$ cat src/rtl/operand_fetch.sv
// Single-entry operand fetch stage: drives register file reads, relays writebacks, and bypasses same-edge writes.
// Operands appear one cycle after accept; in_ready = !out_valid || out_ready, so one instruction per cycle when execute keeps up.
module operand_fetch #(
  parameter int PAYLOAD_W = 32
) (
  input  logic                 clk,
  input  logic                 resetn,
  input  logic                 in_valid,
  output logic                 in_ready,
  input  logic [4:0]           in_rs1,
  input  logic [4:0]           in_rs2,
  input  logic [4:0]           in_rd,
  input  logic [PAYLOAD_W-1:0] in_payload,
  output logic                 out_valid,
  input  logic                 out_ready,
  output logic [31:0]          out_rs1_val,
  output logic [31:0]          out_rs2_val,
  output logic [4:0]           out_rd,
  output logic [PAYLOAD_W-1:0] out_payload,
  input  logic                 wb_en,
  input  logic [4:0]           wb_addr,
  input  logic [31:0]          wb_data,
  output logic [4:0]           rf_rs1,
  output logic [4:0]           rf_rs2,
  input  logic [31:0]          rf_rdata1,
  input  logic [31:0]          rf_rdata2,
  output logic                 rf_wen,
  output logic [4:0]           rf_waddr,
  output logic [31:0]          rf_wdata
);

  logic                 r_out_valid;
  logic [4:0]           r_rs1;
  logic [4:0]           r_rs2;
  logic [4:0]           r_rd;
  logic [PAYLOAD_W-1:0] r_payload;
  logic                 r_byp1_v;
  logic                 r_byp2_v;
  logic [31:0]          r_byp1_d;
  logic [31:0]          r_byp2_d;

  logic                 w_accept;
  logic                 w_byp1_hit;
  logic                 w_byp2_hit;

  assign in_ready = !r_out_valid || out_ready;
  assign w_accept = in_valid && in_ready;

  // Read the incoming sources on accept, otherwise keep re-reading the held ones
  assign rf_rs1 = w_accept ? in_rs1 : r_rs1;
  assign rf_rs2 = w_accept ? in_rs2 : r_rs2;

  assign rf_wen   = wb_en;
  assign rf_waddr = wb_addr;
  assign rf_wdata = wb_data;

  // The file returns pre-write data when read and write share an edge
  assign w_byp1_hit = wb_en && (wb_addr == rf_rs1) && (rf_rs1 != 5'd0);
  assign w_byp2_hit = wb_en && (wb_addr == rf_rs2) && (rf_rs2 != 5'd0);

  always_ff @(posedge clk or negedge resetn) begin
    if (!resetn) begin
      r_out_valid <= 1'b0;
      r_rs1       <= 5'd0;
      r_rs2       <= 5'd0;
      r_rd        <= 5'd0;
      r_payload   <= '0;
      r_byp1_v    <= 1'b0;
      r_byp2_v    <= 1'b0;
      r_byp1_d    <= 32'd0;
      r_byp2_d    <= 32'd0;
    end else begin
      if (w_accept) begin
        r_out_valid <= 1'b1;
        r_rs1       <= in_rs1;
        r_rs2       <= in_rs2;
        r_rd        <= in_rd;
        r_payload   <= in_payload;
      end else if (out_ready) begin
        r_out_valid <= 1'b0;
      end
      r_byp1_v <= w_byp1_hit;
      r_byp2_v <= w_byp2_hit;
      r_byp1_d <= wb_data;
      r_byp2_d <= wb_data;
    end
  end

  assign out_valid   = r_out_valid;
  assign out_rd      = r_rd;
  assign out_payload = r_payload;
  assign out_rs1_val = (r_rs1 == 5'd0) ? 32'd0 : (r_byp1_v ? r_byp1_d : rf_rdata1);
  assign out_rs2_val = (r_rs2 == 5'd0) ? 32'd0 : (r_byp2_v ? r_byp2_d : rf_rdata2);

endmodule

$ cat config.mk
export PLATFORM = asap7
export DESIGN_NAME = operand_fetch
export DESIGN_NICKNAME = d
export VERILOG_FILES = /design/src/rtl/operand_fetch.sv
export SDC_FILE = /design/constraint.sdc
export NUM_CORES = 1
export LEC_CHECK = 0
export ABC_AREA = 1
export BUFFER_PORTS_ARGS = -buffer_cell BUFx2_ASAP7_75t_R
export CAP_MARGIN = 30
export CORE_MARGIN = 1
export CORE_UTILIZATION = 27
export CORNER = TC
export DETAILED_ROUTE_END_ITERATION = 10
export REMOVE_ABC_BUFFERS = 1
export SLEW_MARGIN = 5
export SYNTH_ARGS = -nofsm -noshare
export SYNTH_HDL_FRONTEND = slang
export SYNTH_SLANG_ARGS = --single-unit
$ cat constraint.sdc
# times in ps, capacitances in fF
create_clock -name clk -period 290 [get_ports clk]
set_input_delay 14.5 -clock clk [delete_from_list [all_inputs] [get_ports clk]]
set_output_delay 14.5 -clock clk [all_outputs]
set_load 3 [all_outputs]
==> results by stage <==
Floorplanning:
- The area of the placeable core is between 200 and 300 um^2.
- The number of placed I/O pins is about 300.
- For this configuration, the core starts out at a cell density of a little over a quarter.
- The initialized floorplan defines 60 standard-cell rows.
- The overall die width is 18.3 um.
- The y dimension of the die is about 18 um.
- The die area is 335 um^2.

Status:
- The checks that failed: setup timing.
- The run finished, with violations left.

Setup path:
- The critical path's slowest cell is DFFASRHQNx1_ASAP7_75t_R.
- The endpoint of the worst register-to-register path is r_byp1_v.
- The launch instance of the worst register-to-register path is out_valid.
- The cell depth of the worst flop-to-flop path is 8.
- The biggest cell delay along the critical path is about 66 ps.
- The critical path contains buffers and inverters numbering 3 combined.
- In this run the register-to-register setup slack is 18 ps.
- The worst setup path is launched from a flop.
- The top cell family by delay on the critical path is simple AND/OR/NAND/NOR gates.
- Traced cell by cell, the critical path runs through INVx1, OR5x1, BUFx10, AND2x2, BUFx2.
- The maximum net fanout on the critical path is 16.
- The critical path is of the reg2out type.
- The critical path data required time is 276 ps.
- The type of destination of the critical path is an output pin.
- The data arrival time at the worst-slack endpoint is between 200 and 300 ps.

Routing:
- The vias per cell is 5.43.
- Detailed routing placed a total of 1080 um of wire on M3.
- The number of vias after detailed routing is 7,305.
- The M4 layer wire length in the routed design is 341 um.
- In the routed design, unresolved DRC markers number 0.
- The total routed wirelength is roughly 2400 um.
- The first detailed-routing pass ran for 3 iterations.
- The M2 wire length is 888 um.
- The top metal layer carrying routed signals is M5.
- Dividing the detail-routed wire length by the instance count gives 1.80 um.
- The antenna violation net count after detailed routing is 0.
- For this block, the initial DRC count from the detailed router was 101.

Global routing:
- Entering global routing, the biggest net connects 47 pins.
- The overflow left after global routing is 0.
- The global-route wire length before repair is between 3000 and 4000 um.
- The number of global-route vias before repair is a little under 7,000.
- The global-route usage over all layers is 8.16%.

Clocking:
- The clock transition time at the flip-flop clock pins of the worst setup and hold paths is 33 ps.
- The H-tree was split into 3 levels.
- TritonCTS created 9 clock buffers.
- The clock tree from TritonCTS is built.
- The longest clock path from root to sink contains 2 buffers.
- The clock latency on the worst-skew pair is 65 ps.
- The number of clock sinks seen by CTS is 82.
- The cell at the root of the clock tree is BUFx4_ASAP7_75t_R.

Cells and area:
- The share of post-route cells with drive strength above 1 is a little over three fifths.
- The area added between synthesis and finish is 76.0%.
- Measured on the finished design, the core utilization comes to 48.0%.
- The count of nets after finishing is roughly 1,400.
- The number of antenna cells inserted is 0.

Logic synthesis:
- The number of warnings reported in the yosys synthesis log is 1.
- After synthesis the cells add up to 71.8 um^2.
- The average instance in the mapped netlist occupies between 0.1 and 0.15 um^2.
- In this run, distinct cell masters in the synthesized netlist total 20.
- The proportion of synthesized chip area in sequential cells is between 40 and 50%.
- After synthesis the netlist holds a flip-flop and latch count of a little over 80.
- The gate count of the mapped netlist is slightly below 600.

Min path:
- The worst hold path endpoint is r_byp2_d[10].
- The cell count of the worst hold path is 4.
- The hold path startpoint is wb_data[10].
- The path category of the worst min-delay check is in2reg.

Place:
- In this run the tool buffered the top-level ports with between 300 and 400 buffer cells.
- The half-perimeter wire length after detailed placement is 1670 um.
- The congestion estimate from routability-driven global placement came to 0.541.
- Timing analysis after detailed placement gives a worst setup slack of 41.6 ps.

STA:
- For the pin with the worst max-slew slack, the measured transition is 90.8 ps.
- The worst max-slew margin expressed relative to the limit is 71.6%.
- Setup violations remaining at the end of the flow were counted as 64.
- The max-slew violation total from the final report came to 0.
- On the final layout, the worst clock skew is between 3 and 4 ps.
- The tightest hold path in the finished design has a slack of approximately 4.0 ps.
- The final number of hold-violating endpoints came to 0.
- Setup repair after global routing could not meet its margin everywhere.
- Static timing analysis puts the maximum clock frequency at around 3.2 GHz.
- The final period demand of the worst path is 309 ps.
- The fraction of the cycle the final worst path needs is 107%.
- The final setup slack of the worst path is -19.3 ps.

Power and ir drop:
- VDD sags by at most around 2500 uV.
- The overall power is roughly 980 uW.
- The leakage power is 100 nW.
- The power per cell area is 7740 nW/um^2.

Flow run:
- The number of max-cap violations is 0.
==> where the power goes <==
part | switching [mW] | internal [mW]
Sequential | 0.0159 | 0.303
Clock | 0.134 | 0.0823
Combinational | 0.203 | 0.240
Total | 0.353 | 0.625
==> cells in the mapped netlist <==
cell / number / area (um^2)
NAND2x1_ASAP7_75t_R: 23 / 2.01
AND2x2_ASAP7_75t_R: 113 / 9.89
NAND3x1_ASAP7_75t_R: 1 / 0.160
TIEHIx1_ASAP7_75t_R: 1 / 0.0437
INVx1_ASAP7_75t_R: 66 / 2.89
AO21x1_ASAP7_75t_R: 102 / 8.92
BUFx3_ASAP7_75t_R: 4 / 0.350
INVx2_ASAP7_75t_R: 1 / 0.0583
OR5x1_ASAP7_75t_R: 2 / 0.233
BUFx6f_ASAP7_75t_R: 2 / 0.292
NOR3x1_ASAP7_75t_R: 2 / 0.321
NOR2x1_ASAP7_75t_R: 88 / 7.70
OAI21x1_ASAP7_75t_R: 17 / 1.98
NOR2x2_ASAP7_75t_R: 1 / 0.146
BUFx4f_ASAP7_75t_R: 1 / 0.117
DFFASRHQNx1_ASAP7_75t_R: 82 / 31.1
NAND2x2_ASAP7_75t_R: 1 / 0.146
AND2x4_ASAP7_75t_R: 1 / 0.146
AOI21x1_ASAP7_75t_R: 7 / 0.816
BUFx2_ASAP7_75t_R: 62 / 4.52
==> flip-flops by register name (all words and copies together), names as in the netlist <==
signal	cells
out_payload	32
r_byp2_d	32
out_rd	5
r_rs1	5
r_rs2	5
out_valid	1
r_byp1_v	1
r_byp2_v	1
==> layer usage <==
| metal | GRT usage (%) | vias up |
|---|---|---|
| M1 | - | 2936 |
| M3 | 14.9 | 558 |
| M7 | 0 | - |
| M2 | 18.7 | 3682 |
| M5 | 2.83 | 0 |
| M4 | 3.90 | 129 |
| M6 | 0 | 0 |
==> cell families after synthesis <==
kind of cell | count (synthesis) | synth area share (%)
compound gates | 126 | 16.3
other cells | 1 | 0.0609
flops | 82 | 43.3
buf+inv | 136 | 11.4
simple gates | 232 | 28.9
==> stage by stage <==
stage / std cells / area, um^2 / TNS (ps)
after detailed placement: 1026 / 97.2 / 0
after global routing: 1345 / 126 / -1512
after CTS: 1270 / 118 / -877
after floorplan: 589 / 70.1 / -10843
final: 1345 / 126 / -719
after global placement: 1026 / 97.2 / 0
==> layout make-up <==
type	instances	area, um^2
Clock inverter	6	0.977
Multi-Input combinational cell	358	34.1
Clock buffer	10	1.12
Timing Repair Buffer	620	49.1
Tap cell	120	3.50
Tie cell	82	3.59
Fill cell	1302	137
Sequential cell	82	31.1
Inverter	67	2.97
==> worst min-delay path: cells and delay by family <==
family	cells	cell delay [ps]
buf+inv	4	71
==> worst max path at each step <==
stage	from	to	slack (ps)	cells after the start
2_1_floorplan	out_valid	r_byp1_v	-157	7
3_3_place_gp	out_valid	r_byp1_v	44	8
3_5_place_dp	out_valid	r_byp1_v	42	8
4_1_cts	r_rs1[2]	out_rs1_val[12]	-19	5
5_1_grt	r_rs1[0]	out_rs1_val[8]	-32	5
6_report	r_rs1[0]	out_rs1_val[8]	-19	5
==> layout by cell type (no fill, tap or decap) <==
| master | Yosys | routed |
|---|---|---|
| AND2x2_ASAP7_75t_R | 113 | 96 |
| AND2x4_ASAP7_75t_R | 1 | 18 |
| AO21x1_ASAP7_75t_R | 102 | 102 |
| AOI21x1_ASAP7_75t_R | 7 | 7 |
| BUFx10_ASAP7_75t_R | 0 | 5 |
| BUFx12f_ASAP7_75t_R | 0 | 3 |
| BUFx2_ASAP7_75t_R | 62 | 546 |
| BUFx3_ASAP7_75t_R | 4 | 35 |
| BUFx4_ASAP7_75t_R | 0 | 9 |
| BUFx4f_ASAP7_75t_R | 1 | 2 |
| BUFx6f_ASAP7_75t_R | 2 | 30 |
| CKINVDCx5p33_ASAP7_75t_R | 0 | 2 |
| DFFASRHQNx1_ASAP7_75t_R | 82 | 82 |
| INVx1_ASAP7_75t_R | 66 | 64 |
| INVx2_ASAP7_75t_R | 1 | 3 |
| INVx3_ASAP7_75t_R | 0 | 2 |
| INVx4_ASAP7_75t_R | 0 | 1 |
| INVx5_ASAP7_75t_R | 0 | 1 |
| NAND2x1_ASAP7_75t_R | 23 | 22 |
| NAND2x2_ASAP7_75t_R | 1 | 2 |
| NAND3x1_ASAP7_75t_R | 1 | 1 |
| NOR2x1_ASAP7_75t_R | 88 | 78 |
| NOR2x2_ASAP7_75t_R | 1 | 11 |
| NOR3x1_ASAP7_75t_R | 2 | 2 |
| OAI21x1_ASAP7_75t_R | 17 | 17 |
| OR5x1_ASAP7_75t_R | 2 | 2 |
| TIEHIx1_ASAP7_75t_R | 1 | 82 |
==> what timing repair did <==
item	4_1_cts	5_1_grt
endpoints found under the hold margin	164	32
resized for setup	50	65
pin swaps	4	12
cloned	3	2
endpoints found under the setup margin	73	75
hold buffers	213	59
setup buffers	12	15
Note: power is estimated with default switching activity, not from simulation.
